==> config.mk <==
export PLATFORM = asap7
export DESIGN_NAME = inst_sequencer
export DESIGN_NICKNAME = d
export VERILOG_FILES = /design/src/rtl/inst_sequencer.sv
export SDC_FILE = /design/constraint.sdc
export NUM_CORES = 1
export LEC_CHECK = 0
export ABC_AREA = 1
export BUFFER_PORTS_ARGS = -buffer_cell BUFx2_ASAP7_75t_R
export CAP_MARGIN = 20
export CELL_PAD_IN_SITES_DETAIL_PLACEMENT = 2
export CELL_PAD_IN_SITES_GLOBAL_PLACEMENT = 2
export CORE_MARGIN = 3
export CORE_UTILIZATION = 31
export CORNER = TC
export DETAILED_ROUTE_END_ITERATION = 8
export GPL_TIMING_DRIVEN = 0
export PLACE_DENSITY_LB_ADDON = 0.12
export REMOVE_ABC_BUFFERS = 1
export SETUP_SLACK_MARGIN = 2.0
export SLEW_MARGIN = 25
export SYNTH_ARGS = -nofsm -noshare
export SYNTH_HDL_FRONTEND = slang
export SYNTH_SLANG_ARGS = --single-unit
==> constraint.sdc <==
# times in ps, capacitances in fF
create_clock -name clk -period 310 [get_ports clk]
set_input_delay 15.5 -clock clk [delete_from_list [all_inputs] [get_ports clk]]
set_output_delay 15.5 -clock clk [all_outputs]
set_load 2 [all_outputs]
==> src/rtl/inst_sequencer.sv <==
// ---------------------------------------------------------------------------
// inst_sequencer
//
// Fetch/decode/execute sequencer for the LEG4 (4004-style) core.
// Assembles 1- and 2-byte instructions from the ROM byte stream. It drives
// the external ALU from the captured instruction and owns the architectural
// ACC, CY and Z registers, which take the ALU result at writeback. Each
// decoded instruction is offered downstream through a valid/ready handshake.
//
// Ports
//   clk            system clock, rising edge
//   rst            synchronous active-high reset
//   instr_valid    instruction byte valid
//   instr_data     instruction byte, [7:4]=OPR, [3:0]=OPA
//   instr_ready    sequencer accepts a byte this cycle
//   reg_sel        register file read index (captured OPA)
//   reg_data       register file read data (combinational)
//   alu_op         ALU operation code (0 = NOP)
//   alu_acc        ACC to the ALU
//   alu_opa        ALU operand
//   alu_carry      CY to the ALU
//   alu_result     ALU result
//   alu_carry_out  ALU carry/borrow
//   alu_zero       ALU zero flag
//   exec_valid     decoded instruction available
//   exec_ready     downstream accepts the instruction
//   exec_opr       captured OPR
//   exec_opa       captured OPA
//   exec_op2       second byte (0 for 1-byte instructions)
//   acc_out        architectural ACC
//   cy_out         architectural CY
//   z_out          zero flag from the last ALU writeback
// ---------------------------------------------------------------------------
module inst_sequencer (
  input  logic       clk,
  input  logic       rst,
  input  logic       instr_valid,
  input  logic [7:0] instr_data,
  output logic       instr_ready,
  output logic [3:0] reg_sel,
  input  logic [3:0] reg_data,
  output logic [3:0] alu_op,
  output logic [3:0] alu_acc,
  output logic [3:0] alu_opa,
  output logic       alu_carry,
  input  logic [3:0] alu_result,
  input  logic       alu_carry_out,
  input  logic       alu_zero,
  output logic       exec_valid,
  input  logic       exec_ready,
  output logic [3:0] exec_opr,
  output logic [3:0] exec_opa,
  output logic [7:0] exec_op2,
  output logic [3:0] acc_out,
  output logic       cy_out,
  output logic       z_out
);

  localparam logic [3:0] OPR_JCN = 4'h1;
  localparam logic [3:0] OPR_FIM = 4'h2;  // FIM when OPA[0]=0, SRC otherwise
  localparam logic [3:0] OPR_JUN = 4'h4;
  localparam logic [3:0] OPR_JMS = 4'h5;
  localparam logic [3:0] OPR_ISZ = 4'h7;
  localparam logic [3:0] OPR_ADD = 4'h8;
  localparam logic [3:0] OPR_SUB = 4'h9;
  localparam logic [3:0] OPR_LDM = 4'hD;
  localparam logic [3:0] ALU_NOP = 4'h0;

  typedef enum logic [1:0] {
    FETCH1 = 2'd0,
    FETCH2 = 2'd1,
    EXEC   = 2'd2
  } state_t;

  state_t     state_q, state_d;
  logic [3:0] opr_q, opr_d;
  logic [3:0] opa_q, opa_d;
  logic [7:0] op2_q, op2_d;
  logic [3:0] acc_q, acc_d;
  logic       cy_q, cy_d;
  logic       z_q, z_d;

  logic byte_xfer;
  logic exec_xfer;
  logic two_byte;

  // Decode length from the incoming first byte.
  always_comb begin
    two_byte = 1'b0;
    case (instr_data[7:4])
      OPR_JCN, OPR_JUN, OPR_JMS, OPR_ISZ: two_byte = 1'b1;
      OPR_FIM:                            two_byte = ~instr_data[0];
      default:                            two_byte = 1'b0;
    endcase
  end

  // Both handshakes are masked by rst so nothing moves in a reset cycle.
  assign instr_ready = (state_q != EXEC) && !rst;
  assign exec_valid  = (state_q == EXEC) && !rst;
  assign byte_xfer   = instr_valid && instr_ready;
  assign exec_xfer   = exec_valid && exec_ready;

  // Next-state and writeback.
  always_comb begin
    state_d = state_q;
    opr_d   = opr_q;
    opa_d   = opa_q;
    op2_d   = op2_q;
    acc_d   = acc_q;
    cy_d    = cy_q;
    z_d     = z_q;
    case (state_q)
      FETCH1: begin
        if (byte_xfer) begin
          opr_d   = instr_data[7:4];
          opa_d   = instr_data[3:0];
          op2_d   = 8'h00;
          state_d = two_byte ? FETCH2 : EXEC;
        end
      end
      FETCH2: begin
        if (byte_xfer) begin
          op2_d   = instr_data;
          state_d = EXEC;
        end
      end
      EXEC: begin
        if (exec_xfer) begin
          state_d = FETCH1;
          case (opr_q)
            OPR_ADD, OPR_SUB: begin
              acc_d = alu_result;
              cy_d  = alu_carry_out;
              z_d   = alu_zero;
            end
            OPR_LDM: begin
              acc_d = alu_result;
              z_d   = alu_zero;
            end
            default: ;
          endcase
        end
      end
      default: state_d = FETCH1;
    endcase
  end

  // ALU drive comes purely from the captured instruction so it is stable
  // for as long as EXEC is held.
  always_comb begin
    alu_op  = ALU_NOP;
    alu_opa = 4'h0;
    case (opr_q)
      OPR_ADD, OPR_SUB: begin
        alu_op  = opr_q;
        alu_opa = reg_data;
      end
      OPR_LDM: begin
        alu_op  = OPR_LDM;
        alu_opa = opa_q;
      end
      default: ;
    endcase
  end

  always_ff @(posedge clk) begin
    if (rst) begin
      state_q <= FETCH1;
      opr_q   <= 4'h0;
      opa_q   <= 4'h0;
      op2_q   <= 8'h00;
      acc_q   <= 4'h0;
      cy_q    <= 1'b0;
      z_q     <= 1'b0;
    end else begin
      state_q <= state_d;
      opr_q   <= opr_d;
      opa_q   <= opa_d;
      op2_q   <= op2_d;
      acc_q   <= acc_d;
      cy_q    <= cy_d;
      z_q     <= z_d;
    end
  end

  assign reg_sel   = opa_q;
  assign alu_acc   = acc_q;
  assign alu_carry = cy_q;
  assign exec_opr  = opr_q;
  assign exec_opa  = opa_q;
  assign exec_op2  = op2_q;
  assign acc_out   = acc_q;
  assign cy_out    = cy_q;
  assign z_out     = z_q;

endmodule

## After elaboration in Yosys (flattened, before gate mapping)

Index checks and enable logic that the tools add are counted.

- Register bits: 24
- Input port bits: 22
- Output and inout bits: 41
- Word-level logic and storage cells: 48

- Equal/unequal tests: 14
- Multiplexer cells: 11
- Bitwise logic cells: 1
- Reductions and logical operators: 15

Operators by type and width:

| kind | number |
|---|---|
| 8-bit 2-to-1 mux | 2 |
| 4-bit one-hot mux with 2 select lines | 2 |
| 8-bit one-hot mux with 2 select lines | 1 |
| 4-bit by 3-bit == test with 1-bit output, second input constant | 3 |
| 4-bit == test, second input constant | 3 |
| 3-bit AND reduction | 4 |
| 2-bit 2-to-1 mux | 4 |
| 2-bit inequality test, second input constant | 4 |
| 2-bit one-hot mux with 3 select lines | 1 |
| 4-bit by 1-bit == test with 1-bit output, second input constant | 1 |
| 4-bit by 2-bit == test with 1-bit output, second input constant | 1 |
| 1-bit logical AND | 4 |
| 4-bit OR reduction | 1 |
| 3-bit OR reduction | 1 |
| 2-bit by 1-bit == test with 1-bit output, second input constant | 1 |
| 2-bit == test, second input constant | 1 |
| 2-bit zero test | 1 |
| 1-bit one-hot mux with 2 select lines | 1 |
| 2-bit AND reduction | 1 |
| 2-bit nonzero test | 1 |
| 2-bit OR reduction | 1 |
| 1-bit zero test | 1 |
| 1-bit NOT | 1 |

## Logic depth before layout (Yosys ltp)

Gate-level depths: netlist of the first run.

- Depth after elaboration: 6
- Mapped depth: 6
- Gate-level depth less buffers: 6

## Worst setup path before layout of the first run

Ideal clock, no wire load.

- Path type: reg-to-reg
- From: register state_q[0]
- To: register cy_q, in the netlist alu_carry
- Setup time: 21.6 ps
- Arrival time: 173.5 ps
- Required time: 288.4 ps
- Slack: 114.8 ps
- Stages on the path, launching flop included: 6
- Path buffers: 0
- Clock period less this slack: 195.2 ps
- Cell sequence: DFFHQNx1 -> INVx3 -> NOR2x1 -> NAND3x2 -> OAI21x1 -> AOI21x1

- Cells in the longest elaborated chain, start to end: 4

RTL lines:

| item | RTL line | text |
|---|---|---|
| start, declared | 75 | `state_t state_q, state_d;` |
| start signal, assigned | 176 | `state_q <= state_d;` |
| 2-bit == test (*) | 99, 112 |  |
| 1-bit logical AND | 99 | `assign exec_valid = (state_q == EXEC) && !rst;` |
| 1-bit logical AND | 101 | `assign exec_xfer = exec_valid && exec_ready;` |
| 3-bit AND reduction (no source line) (*) | -- |  |
| end signal, assigned | 181 | `cy_q <= cy_d;` |
| end, declared | 80 | `logic cy_q, cy_d;` |

Mark *: on every way between the ends. The rest lies on a longest branch, timed or not.
A chain may end at the register's enable or synchronous reset.

## Worst setup path after layout of the first run

- From: register state_q[0]
- To: output port instr_ready

- Cells in the longest elaborated chain, start to end: 2

RTL lines:

| item | RTL line | text |
|---|---|---|
| 2-bit inequality test | 98 | `assign instr_ready = (state_q != EXEC) && !rst;` |
| 1-bit logical AND | 98 |  |
| end, declared | 39 | `output logic instr_ready,` |

No other way between the ends.

==> results of run 1 <==
[final cells by class]
cell class | instances | share of cell area, %
multi-input cells | 83 | 36.7
flip-flops and latches | 24 | 26.6
repair buffers | 83 | 23.0
well taps | 56 | 6.22
inverters | 34 | 6.16
clock buffers | 3 | 0.832
clock inverters | 1 | 0.277
tie cells | 1 | 0.166
[critical path, stage by stage (launching register included)]
cell,delay [ps]
DFFHQNx1_ASAP7_75t_R,83
INVx3_ASAP7_75t_R,35
NOR2x1_ASAP7_75t_R,33
NOR2x1_ASAP7_75t_R,16
BUFx2_ASAP7_75t_R,30
[worst min-delay path by stage]
stage | start | to | slack [ps] | depth (start not counted)
after global placement | instr_data[1] | exec_opa[1] | 43 | 2
final | instr_data[2] | exec_op2[2] | 2 | 3
after floorplan | rst | acc_out[0] | 10 | 1
after CTS | alu_zero | z_out | 1 | 4
after global routing | instr_data[2] | exec_op2[2] | 0.5 | 3
after detailed placement | instr_data[1] | exec_opa[1] | 43 | 2
[placed cells by master, fill, tap and decap left out]
| cell type | n |
|---|---|
| NOR3x1_ASAP7_75t_R | 1 |
| INVx2_ASAP7_75t_R | 3 |
| INVx1_ASAP7_75t_R | 28 |
| NAND3x2_ASAP7_75t_R | 1 |
| TIELOx1_ASAP7_75t_R | 1 |
| NOR2x2_ASAP7_75t_R | 1 |
| NAND2x2_ASAP7_75t_R | 2 |
| OA211x2_ASAP7_75t_R | 9 |
| NAND2x1_ASAP7_75t_R | 5 |
| NOR2x1_ASAP7_75t_R | 16 |
| INVx3_ASAP7_75t_R | 4 |
| AOI21x1_ASAP7_75t_R | 11 |
| AO21x1_ASAP7_75t_R | 8 |
| AND2x2_ASAP7_75t_R | 1 |
| BUFx2_ASAP7_75t_R | 86 |
| OAI21x1_ASAP7_75t_R | 7 |
| AND4x1_ASAP7_75t_R | 1 |
| NAND3x1_ASAP7_75t_R | 6 |
| AO22x2_ASAP7_75t_R | 4 |
| AO21x2_ASAP7_75t_R | 1 |
| NOR3x2_ASAP7_75t_R | 1 |
| AO32x1_ASAP7_75t_R | 8 |
| DFFHQNx1_ASAP7_75t_R | 24 |
[logic make-up (layout without fill, tap and decap cells)]
group | after synthesis | in the layout
AO/OA/AOI/OAI | 48 | 48
buffers and inverters | 50 | 121
other | 1 | 1
AND/OR/NAND/NOR | 35 | 35
flip-flops | 24 | 24
[power groups by stage]
stage	registers [mW]	logic, mW	clock network (mW)
2_1_floorplan	0.104	0.0256	0
3_3_place_gp	0.104	0.0442	0
3_5_place_dp	0.104	0.0449	0
4_1_cts	0.0999	0.0491	0.0420
5_1_grt	0.100	0.0521	0.0450
6_report	0.0998	0.0488	0.0415
[metal layers]
metal	vias up	GRT usage, %	wire [um]
M4	36	2.65	78
M6	0	0	0
M1	649	-	-
M3	89	7.42	280
M2	867	6.87	225
M7	-	0	0
M5	0	1.77	45
[repair_timing]
action | in CTS | in global routing
hold buffers | 19 | 3
resized for setup | 0 | 0
endpoints found under the hold margin | 22 | 3
[state kept, by name (all words and copies together), names as in the netlist]
register,cells
alu_carry,1
z_out,1
state_q,2
acc_out,4
exec_opr,4
exec_opa,4
exec_op2,8
[synthesized netlist by cell type (all sizes together) (2+ instances only)]
library cell and instances:
AOI21 11, NAND3 7, OA211 9, AO22 4, AO32 8, NOR2 17
DFFHQN 24, INV 34, BUF 16, NAND2 7, AO21 9, NOR3 2
OAI21 7
==> results.rst, run 1 <==
.. list-table::
   :header-rows: 1

   * - Metric
     - Value
   * - Maximum frequency from static timing analysis
     - 3780 MHz
   * - Share of the synthesized area in compound gates (AO/OA/AOI/OAI)
     - 27.8%
   * - Clk network pwr share
     - 21.8%
   * - Worst hold path type
     - input port to flip-flop
   * - Area growth from synthesis to layout
     - 33.5%
   * - Required time at the worst-slack endpoint
     - 295 ps
   * - Largest fanout on the critical path
     - 18
   * - Combinational share of power
     - 25.7%
   * - Vias in the first global route
     - 1645
   * - Number of buffers inserted by post-CTS setup repair
     - 0
   * - Global-route usage over all layers
     - 3.82%
   * - Via/cell ratio
     - 5.76
   * - Result of the run
     - finished, final reports clean
   * - Time the worst path needs with I/O delays and setup
     - 264 ps
   * - Total count of max-transition violations in the final report
     - 0
   * - Post-route standard cell area excluding fillers
     - 26.3 um2
   * - CP Capture Point
     - instr_ready
   * - Synthesized instance count
     - 158
   * - Cts bufs inserted
     - 3
   * - TritonCTS clock tree
     - built
   * - Sequential power share
     - 52.5%
   * - Fraction of registers with async set/reset
     - 0%
   * - Number of synthesized register bits
     - 24
   * - Crit path DAT
     - 249 ps
   * - Violation count after the first detailed-routing iteration
     - 35
   * - Endpoint kind of the worst setup timing path
     - primary output
   * - Reg-to-reg startpoint
     - state_q[0]
   * - Area taken by multi-input logic gates
     - 9.64 um2
   * - Total via count after detailed routing
     - 1641
   * - Core Footprint
     - 60.0 um2
   * - Port-buffer cells
     - 61
   * - Buffers from clock root to sink, at most
     - 2
   * - Final global-route overflow total
     - 0
   * - End of the worst register-to-register path
     - alu_carry
   * - Unrepaired setup endpoints after global routing
     - false
   * - Cell taking the most area after synthesis
     - DFFHQNx1_ASAP7_75t_R
   * - Overall die area
     - 195 um2
   * - Actual slew at the worst max-slew pin
     - 143 ps
   * - Final Wtd Congestion
     - 0.518
   * - Net count reported at finish
     - 252
   * - Depth of the worst register-to-register path
     - 5
   * - Period Utilization, post-route
     - 85.3%
   * - Dominant cells by area after synthesis
     - DFFHQNx1_ASAP7_75t_R (36%), NOR2x1_ASAP7_75t_R (7.1%), AOI21x1_ASAP7_75t_R (6.5%)
   * - Pwr/cell area
     - 7230 nW/um2
   * - Maximum resistive drop on vdd
     - 1.97 mV
   * - Worst Hold Margin
     - 1.60 ps
   * - Sequential cell area fraction in the yosys report
     - 35.6%
   * - Number of distinct library cells after synthesis
     - 26
   * - Top-level I/O count
     - 63
   * - Post-route clock skew
     - 5.73 ps
   * - Clock slew at reported path FFs
     - 46 ps
   * - Total detailed-routing wirelength
     - 630 um
   * - Flop2flop setup slack
     - 70 ps
   * - Total internal power
     - 128 uW
   * - Hpwl dp
     - 526 um
   * - Area taken by flip-flops and latches
     - 7.00 um2
   * - Leak
     - 23.2 nW
   * - Mean post-synth cell area
     - 0.125 um2
   * - CTS HTree Levels
     - 1
   * - Total power
     - 190 uW
   * - Initial Utilization
     - 32.8%
   * - Routed WL per cell
     - 2.21 um
   * - Final setup violating endpoints
     - 0
   * - Post-synthesis instance area
     - 19.7 um2
   * - Antenna-violating nets left
     - 0
   * - Largest net degree at the start of global routing
     - 23
   * - First drt pass iteration count
     - 4
   * - # clock sinks
     - 24
   * - Switching share of total power
     - 32.8%
   * - Setup_tns
     - 0 ps
   * - Standard-cell row count
     - 28
   * - Simple-Gate Fraction of Synth Area
     - 21.2%
   * - Post-route core utilization
     - 43.8%
   * - Antenna diode count
     - 0
   * - Hold violation total from the final report
     - 0
   * - Share of the synthesized area in the top cell type
     - 35.6%
   * - Die X
     - 14.0 um
   * - Worst setup margin
     - 45.5 ps
   * - Post-synthesis share of cell area spent on full adders, half adders and majority gates
     - 0%
   * - Wire length of the first global-routing pass
     - 931 um
   * - Total of warnings raised by yosys
     - 1
   * - Kind of start point of the critical path
     - flip-flop
   * - Count of unresolved DRC violations after routing
     - 0
   * - Layout cell share with drive strength beyond 1
     - 49.3%
   * - Vert. Die Dim
     - 14.0 um
   * - Startpoint-to-endpoint class of the critical path
     - flip-flop to primary output
   * - Worst skew pair latency
     - 51 ps
   * - Dominant synthesized flop cell
     - DFFHQNx1_ASAP7_75t_R
   * - Remaining max-slew budget at the tightest pin
     - 55.4%
   * - Xor/xnor cell area share of the yosys netlist
     - 0%
   * - Pre-CTS WS
     - 78.3 ps
   * - Clock root buffer
     - BUFx2_ASAP7_75t_R
   * - Count of maximum capacitance violations
     - 0
   * - Placed cell area
     - 24.4 um2
   * - First element of the critical path
     - state_q[0]
   * - Fillers
     - 444
   * - Number of instances in the placed design
     - 259
   * - Main combinational cell family by area after synthesis
     - compound AO/OA/AOI/OAI gates
   * - Number of standard cells in the layout, taps in and fillers out
     - 285
   * - Sw Pwr
     - 62.4 uW
No activity file was read; power rests on OpenSTA's default activity.
==> inputs of run 2 (changes only) <==
--- a/config.mk
+++ b/config.mk
@@ -6,7 +6,7 @@
 export NUM_CORES = 1
 export LEC_CHECK = 0
 export ABC_AREA = 1
-export BUFFER_PORTS_ARGS = -buffer_cell BUFx2_ASAP7_75t_R
+export BUFFER_PORTS_ARGS = -buffer_cell BUFx3_ASAP7_75t_R
 export CAP_MARGIN = 20
 export CELL_PAD_IN_SITES_DETAIL_PLACEMENT = 2
 export CELL_PAD_IN_SITES_GLOBAL_PLACEMENT = 2
==> run 2 against run 1 <==
Net effect: cell area is 5.0% higher; die area unchanged; hold slack worse by 0.89 ps; critical path depth did not move; clock-buffer cell count did not move; flip-flop and latch count did not move.
==> results.rst, run 2 (synthesized netlist as in run 1, its figures left out) <==
.. list-table::
   :header-rows: 1

   * - Metric
     - Value
   * - Fillers
     - 441 (-0.68%)
   * - Slowest stage cell on the critical path
     - DFFHQNx1_ASAP7_75t_R
   * - Worst hold path type
     - input port to flip-flop
   * - Area taken by flip-flops and latches
     - 7.00 um2 (unchanged)
   * - Ordered cell list for the critical path
     - INVx3, NOR2x1, NOR2x1, BUFx3
   * - Switching share of total power
     - 32.2% (-0.58 points)
   * - Worst skew pair latency
     - 51 ps (about the same)
   * - Wire length the detailed router placed on M2
     - 240 um (+6.7%)
   * - Antenna diode count
     - 0 (unchanged)
   * - Cts bufs inserted
     - 3 (unchanged)
   * - Area taken by multi-input logic gates
     - 9.64 um2 (unchanged)
   * - TritonCTS clock tree
     - built
   * - Largest fanout on the critical path
     - 18 (unchanged)
   * - Endpoint kind of the worst setup timing path
     - primary output
   * - Global-route usage over all layers
     - 4.00% (+0.18 points)
   * - Clock root buffer
     - BUFx2_ASAP7_75t_R
   * - Final global-route overflow total
     - 0 (unchanged)
   * - Routed WL per cell
     - 2.24 um (+1.5%)
   * - Leak
     - 26.7 nW (+15%)
   * - Die X
     - 14.0 um (unchanged)
   * - Hold violation total from the final report
     - 0 (unchanged)
   * - Layout cell share with drive strength beyond 1
     - 50.6% (+1.3 points)
   * - Highest-count cells in the layout ignoring fill and taps
     - BUFx3_ASAP7_75t_R (61), BUFx2_ASAP7_75t_R (31), INVx1_ASAP7_75t_R (28)
   * - Clock slew at reported path FFs
     - 45 ps (about the same)
   * - Violation count after the first detailed-routing iteration
     - 8 (-77%)
   * - Actual slew at the worst max-slew pin
     - 98.3 ps (-44.6 ps)
   * - Total internal power
     - 132 uW (+3.6%)
   * - CP max stage delay
     - 82 ps (about the same)
   * - Total via count after detailed routing
     - 1629 (-0.73%)
   * - Startpoint-to-endpoint class of the critical path
     - flip-flop to primary output
   * - Leading cell type in the layout, fill and taps excluded
     - BUFx3_ASAP7_75t_R
   * - # clock sinks
     - 24 (unchanged)
   * - M4 WL
     - 69 um (-12%)
   * - Crit path DAT
     - 246 ps (-3 ps)
   * - Remaining max-slew budget at the tightest pin
     - 69.3% (+14 points)
   * - Final Wtd Congestion
     - 0.514 (-0.75%)
   * - Setup_tns
     - 0 ps (unchanged)
   * - Overall die area
     - 195 um2 (unchanged)
   * - Time the worst path needs with I/O delays and setup
     - 261 ps (-3.44 ps)
   * - Core Footprint
     - 60.0 um2 (unchanged)
   * - Sequential power share
     - 51.1% (-1.4 points)
   * - First drt pass iteration count
     - 2 (-2)
   * - Hpwl dp
     - 528 um (+0.36%)
   * - Combinational share of power
     - 27.8% (+2.1 points)
   * - Flop2flop setup slack
     - 72 ps (+2 ps)
   * - Count of maximum capacitance violations
     - 0 (unchanged)
   * - Antenna-violating nets left
     - 0 (unchanged)
   * - Buffers from clock root to sink, at most
     - 2 (unchanged)
   * - Vert. Die Dim
     - 14.0 um (unchanged)
   * - Wire length of the first global-routing pass
     - 974 um (+4.6%)
   * - Post-route core utilization
     - 46.0% (+2.2 points)
   * - Total count of max-transition violations in the final report
     - 0 (unchanged)
   * - Post-route clock skew
     - 5.77 ps (+0.0369 ps)
   * - Standard-cell row count
     - 28 (unchanged)
   * - Count of unresolved DRC violations after routing
     - 0 (unchanged)
   * - Net count reported at finish
     - 258 (+2.4%)
   * - Result of the run
     - finished, final reports clean
   * - Vias in the first global route
     - 1727 (+5.0%)
   * - Via/cell ratio
     - 5.60 (-2.8%)
   * - Final setup violating endpoints
     - 0 (unchanged)
   * - Largest net degree at the start of global routing
     - 23 (unchanged)
   * - Unrepaired setup endpoints after global routing
     - false
   * - Sum of M3 wire segment lengths after detailed routing
     - 288 um (+2.9%)
   * - Port-buffer cells
     - 61 (unchanged)
   * - Pwr/cell area
     - 7080 nW/um2 (-2.2%)
   * - Required time at the worst-slack endpoint
     - 295 ps (about the same)
   * - Top-level I/O count
     - 63 (unchanged)
   * - Kind of start point of the critical path
     - flip-flop
   * - CTS HTree Levels
     - 1 (unchanged)
   * - Period Utilization, post-route
     - 84.2% (-1.1 points)
   * - Initial Utilization
     - 32.8% (unchanged)
   * - Number of flip-flops under the largest register name
     - 8 (unchanged)
   * - Most common cell type on the critical path
     - NOR2x1_ASAP7_75t_R
   * - Total detailed-routing wirelength
     - 653 um (+3.7%)
   * - Clk network pwr share
     - 21.1% (-0.7 points)
   * - Sw Pwr
     - 63.0 uW (+0.95%)
   * - Max Used Layer
     - M5
   * - Maximum resistive drop on vdd
     - 1.63 mV (-17%)
   * - Area growth from synthesis to layout
     - 40.2%
   * - Maximum frequency from static timing analysis
     - 3830 MHz (+1.3%)
-- run 2: cell types whose count changed in the layout (fill, tap and decap cells not counted) --
cell / before / now
BUFx2_ASAP7_75t_R: 86 / 31
BUFx3_ASAP7_75t_R: 0 / 61
-- run 2: layout make-up --
type                    count  area share, %
well taps                  56           5.92
clock inverters             1          0.264
flip-flops and latches     24           25.4
inverters                  34           5.86
repair buffers             89           26.7
clock buffers               3          0.792
tie cells                   1          0.158
multi-input cells          83           34.9
-- run 2: worst max-delay path, delay by kind of cell, from the launching register on --
family                 cells  cell delay, ps
flip-flops                 1              82
AND/OR/NAND/NOR            2              49
buffers and inverters      2              60
-- run 2: per-layer routing --
| metal | vias up | global-route usage, % |
|---|---|---|
| M7 | - | 0 |
| M6 | 0 | 0 |
| M5 | 0 | 2.12 |
| M4 | 42 | 2.35 |
| M3 | 82 | 7.82 |
| M2 | 844 | 7.29 |
| M1 | 661 | - |
-- run 2: what timing repair did --
| item | in CTS | in global routing |
|---|---|---|
| hold buffers | 26 | 2 |
| resized for setup | 0 | 0 |
| setup buffers | 0 | 0 |
| endpoints found under the hold margin | 23 | 2 |
-- run 2: final timing paths --
kind | start | to | cells after the start
worst min register to register | z_out | z_out | 3
worst max register to register | state_q[0] | alu_carry | 5
worst max-delay path | state_q[0] | instr_ready | 4
worst min-delay path | instr_data[5] | exec_op2[5] | 3
-- run 2: power by group through the flow --
stage                     clock network (mW)  registers (mW)  logic (mW)
after floorplan                            0           0.104      0.0256
after detailed placement                   0           0.104      0.0491
after global placement                     0           0.104      0.0481
after global routing                  0.0445           0.100      0.0578
after CTS                             0.0423          0.0998      0.0547
final                                 0.0412          0.0998      0.0543
-- run 2: per-stage QoR --
step | area [um2] | cells | hold WS (ps) | total power, mW | setup slack (ps)
3_3_place_gp | 25.3 | 259 | 40.6 | 0.152 | 85.7
5_1_grt | 27.6 | 291 | 0.330 | 0.202 | 36.7
6_report | 27.6 | 291 | 0.715 | 0.195 | 49.0
3_5_place_dp | 25.3 | 259 | 40.9 | 0.153 | 79.9
2_1_floorplan | 18.3 | 142 | 10.2 | 0.129 | 101
4_1_cts | 27.5 | 289 | 0.0192 | 0.197 | 45.9
==> inputs of run 3 (changes only) <==
--- a/config.mk
+++ b/config.mk
@@ -11,7 +11,7 @@
 export CELL_PAD_IN_SITES_DETAIL_PLACEMENT = 2
 export CELL_PAD_IN_SITES_GLOBAL_PLACEMENT = 2
 export CORE_MARGIN = 3
-export CORE_UTILIZATION = 31
+export CORE_UTILIZATION = 29
 export CORNER = TC
 export DETAILED_ROUTE_END_ITERATION = 8
 export GPL_TIMING_DRIVEN = 0
==> constraint.sdc (replaced) <==
# times in ps, capacitances in fF
create_clock -name clk -period 250 [get_ports clk]
set_input_delay 12.5 -clock clk [delete_from_list [all_inputs] [get_ports clk]]
set_output_delay 12.5 -clock clk [all_outputs]
set_load 2 [all_outputs]
==> run 3 against run 2 <==
Net effect: register-to-register slack lost 51 ps; global-route usage shrank 0.11 points; wire length grew 0.77%; clock skew shrank 0.66 ps; cell count grew 6.9%; sequential share of layout area shrank 1.4 points; first-iteration DRC count grew to 4.3 times the previous value.
==> results.rst, run 3 (synthesized netlist as in run 1, its figures left out) <==
.. list-table::
   :header-rows: 1

   * - Metric
     - Value
   * - Ordered cell list for the critical path
     - INVx3, NAND2x1, NOR2x1, BUFx3
   * - Vert. Die Dim
     - 14.2 um (+1.9%)
   * - Leading cell type in the layout, fill and taps excluded
     - BUFx3_ASAP7_75t_R
   * - Vias in the first global route
     - 1864 (+7.9%)
   * - Global-route usage over all layers
     - 3.89% (-0.11 points)
   * - CP max stage delay
     - 86 ps (+4 ps)
   * - Placed cell area
     - 25.3 um2 (+0.23%)
   * - Pre-CTS WS
     - 23.6 ps (-56.3 ps)
   * - Sum of M3 wire segment lengths after detailed routing
     - 301 um (+4.5%)
   * - M4 WL
     - 75 um (+8.7%)
   * - Number of buffers and inverters on the critical path
     - 2 (unchanged)
   * - Flop2flop setup slack
     - 21 ps (-51 ps)
   * - Startpoint-to-endpoint class of the critical path
     - flip-flop to primary output
   * - Slowest stage cell on the critical path
     - DFFHQNx1_ASAP7_75t_R
   * - Count of maximum capacitance violations
     - 0 (unchanged)
   * - Wire length of the first global-routing pass
     - 984 um (+1.0%)
   * - Wire length the detailed router placed on M2
     - 218 um (-9.2%)
   * - # clock sinks
     - 24 (unchanged)
   * - Setup_tns
     - 0 ps (unchanged)
   * - CTS HTree Levels
     - 1 (unchanged)
   * - Total count of max-transition violations in the final report
     - 0 (unchanged)
   * - Total via count after detailed routing
     - 1703 (+4.5%)
   * - Overall die area
     - 203 um2 (+3.9%)
   * - Final setup violating endpoints
     - 0 (unchanged)
   * - Period Utilization, post-route
     - 95.5%
   * - Via/cell ratio
     - 5.48 (-2.2%)
   * - Largest fanout on the critical path
     - 4 (-14)
   * - Area growth from synthesis to layout
     - 48.9%
   * - Die X
     - 14.2 um (+1.9%)
   * - Highest-count cells in the layout ignoring fill and taps
     - BUFx3_ASAP7_75t_R (71), BUFx2_ASAP7_75t_R (39), INVx1_ASAP7_75t_R (28)
   * - Count of unresolved DRC violations after routing
     - 0 (unchanged)
   * - Clock slew at reported path FFs
     - 45 ps (about the same)
   * - Post-route clock skew
     - 5.10 ps (-0.663 ps)
   * - TritonCTS clock tree
     - built
   * - Time the worst path needs with I/O delays and setup
     - 239 ps
   * - Worst hold path type
     - input port to flip-flop
   * - Net count reported at finish
     - 276 (+7.0%)
   * - Layout cell share with drive strength beyond 1
     - 55.7% (+5.1 points)
   * - Worst setup margin
     - 11.2 ps (-37.8 ps)
   * - Number of flip-flops under the largest register name
     - 8 (unchanged)
   * - Endpoint, Worst Hold
     - exec_opa[2]
   * - Required time at the worst-slack endpoint
     - 238 ps (-57 ps)
   * - Hold path cells
     - 4 (+1)
   * - Remaining max-slew budget at the tightest pin
     - 71.3% (+2.0 points)
   * - Result of the run
     - finished, final reports clean
   * - Violation count after the first detailed-routing iteration
     - 34 (+26)
   * - Top-level I/O count
     - 63 (unchanged)
   * - Hpwl dp
     - 508 um (-3.7%)
   * - Kind of start point of the critical path
     - flip-flop
   * - First drt pass iteration count
     - 2 (unchanged)
   * - Pwr/cell area
     - 8660 nW/um2 (+22%)
   * - Core Footprint
     - 64.3 um2 (+7.1%)
   * - Unrepaired setup endpoints after global routing
     - true
   * - Maximum frequency from static timing analysis
     - 4190 MHz
   * - Largest net degree at the start of global routing
     - 23 (unchanged)
   * - Maximum resistive drop on vdd
     - 1.86 mV (+14%)
   * - Routed WL per cell
     - 2.12 um (-5.7%)
   * - Depth of the worst register-to-register path
     - 7 (+2)
   * - Total detailed-routing wirelength
     - 658 um (+0.77%)
   * - Depth of the critical timing path with buffers and inverters included
     - 4 (unchanged)
   * - Port-buffer cells
     - 61 (unchanged)
   * - Final global-route overflow total
     - 0 (unchanged)
   * - Buffers from clock root to sink, at most
     - 2 (unchanged)
   * - Worst skew pair latency
     - 51 ps (about the same)
   * - Hold violation total from the final report
     - 0 (unchanged)
   * - Post-route standard cell area excluding fillers
     - 29.3 um2 (+6.2%)
   * - Cts bufs inserted
     - 3 (unchanged)
   * - Endpoint kind of the worst setup timing path
     - primary output
   * - Initial Utilization
     - 30.6% (-2.2 points)
   * - Kind of cell adding the most delay to the critical path
     - flip-flops
   * - Clock root buffer
     - BUFx2_ASAP7_75t_R
   * - Crit path DAT
     - 226 ps (-19 ps)
   * - Standard-cell row count
     - 29 (+3.6%)
   * - End of the worst register-to-register path
     - acc_out[0]
   * - Antenna-violating nets left
     - 0 (unchanged)
   * - Antenna diode count
     - 0 (unchanged)
   * - Final Wtd Congestion
     - 0.492 (-4.3%)
   * - Actual slew at the worst max-slew pin
     - 91.8 ps (-6.46 ps)
   * - Reg-to-reg startpoint
     - exec_opr[1]
   * - Leak
     - 29.5 nW (+11%)
   * - Startpoint of the worst hold path
     - instr_data[2]
==> run 3: final cells by class <==
type,instances,area (um2)
clock buffer,4,0.335
fill,462,35.0
inverter,34,1.62
multi-input combinational,83,9.77
sequential,24,7.01
tap,58,1.69
tie,1,0.0437
timing repair buffer,107,8.84
==> run 3: per-layer routing <==
metal / track usage [%] / up-vias / part of all wire (%)
M1: - / 697 / -
M2: 6.77 / 884 / 33
M3: 7.86 / 80 / 46
M4: 2.37 / 42 / 11
M5: 2.01 / 0 / 9.4
M6: 0 / 0 / 0
M7: 0 / - / 0
==> run 3: worst max path at each step <==
| stage | from | end | slack [ps] |
|---|---|---|---|
| after floorplan | state_q[0] | alu_carry | 41 |
| after global placement | state_q[0] | alu_carry | 27 |
| after detailed placement | state_q[0] | alu_carry | 24 |
| after CTS | exec_opr[2] | alu_opa[0] | 4 |
| after global routing | state_q[1] | exec_valid | 0.4 |
| final | state_q[1] | exec_valid | 11 |
==> run 3: worst reg2reg max path, stage by stage, from the launching register on <==
cell and delay [ps]:
DFFHQNx1_ASAP7_75t_R 74, NAND2x2_ASAP7_75t_R 21, BUFx3_ASAP7_75t_R 24, AOI21x1_ASAP7_75t_R 22, BUFx3_ASAP7_75t_R 27, NAND3x1_ASAP7_75t_R 12, AOI21x1_ASAP7_75t_R 15, BUFx2_ASAP7_75t_R 23
==> run 3: report_power, final <==
group	leakage [nW]	switching, mW	internal [mW]
Clock	0.341	0.0364	0.0197
Combinational	23.8	0.0390	0.0353
Sequential	5.37	0.00365	0.120
Total	29.5	0.0791	0.175
==> run 3: what timing repair did <==
action                     in CTS  in global routing
setup endpoints to repair       5                  6
hold endpoints to repair       23                  0
hold buffers                   36                  0
pin swaps                       0                  1
resized for setup               2                  2
setup buffers                   3                  7
==> run 3: through the flow <==
stage / instances / power [mW] / utilization (%) / hold WS, ps
floorplan: 142 / 0.160 / - / 7.21
global placement: 261 / 0.189 / 39.4 / 37.8
detailed placement: 261 / 0.189 / 39.4 / 38.3
CTS: 304 / 0.253 / 44.5 / 8.75
global route: 311 / 0.263 / 45.6 / 7.11
finish: 311 / 0.254 / 45.6 / 9.69
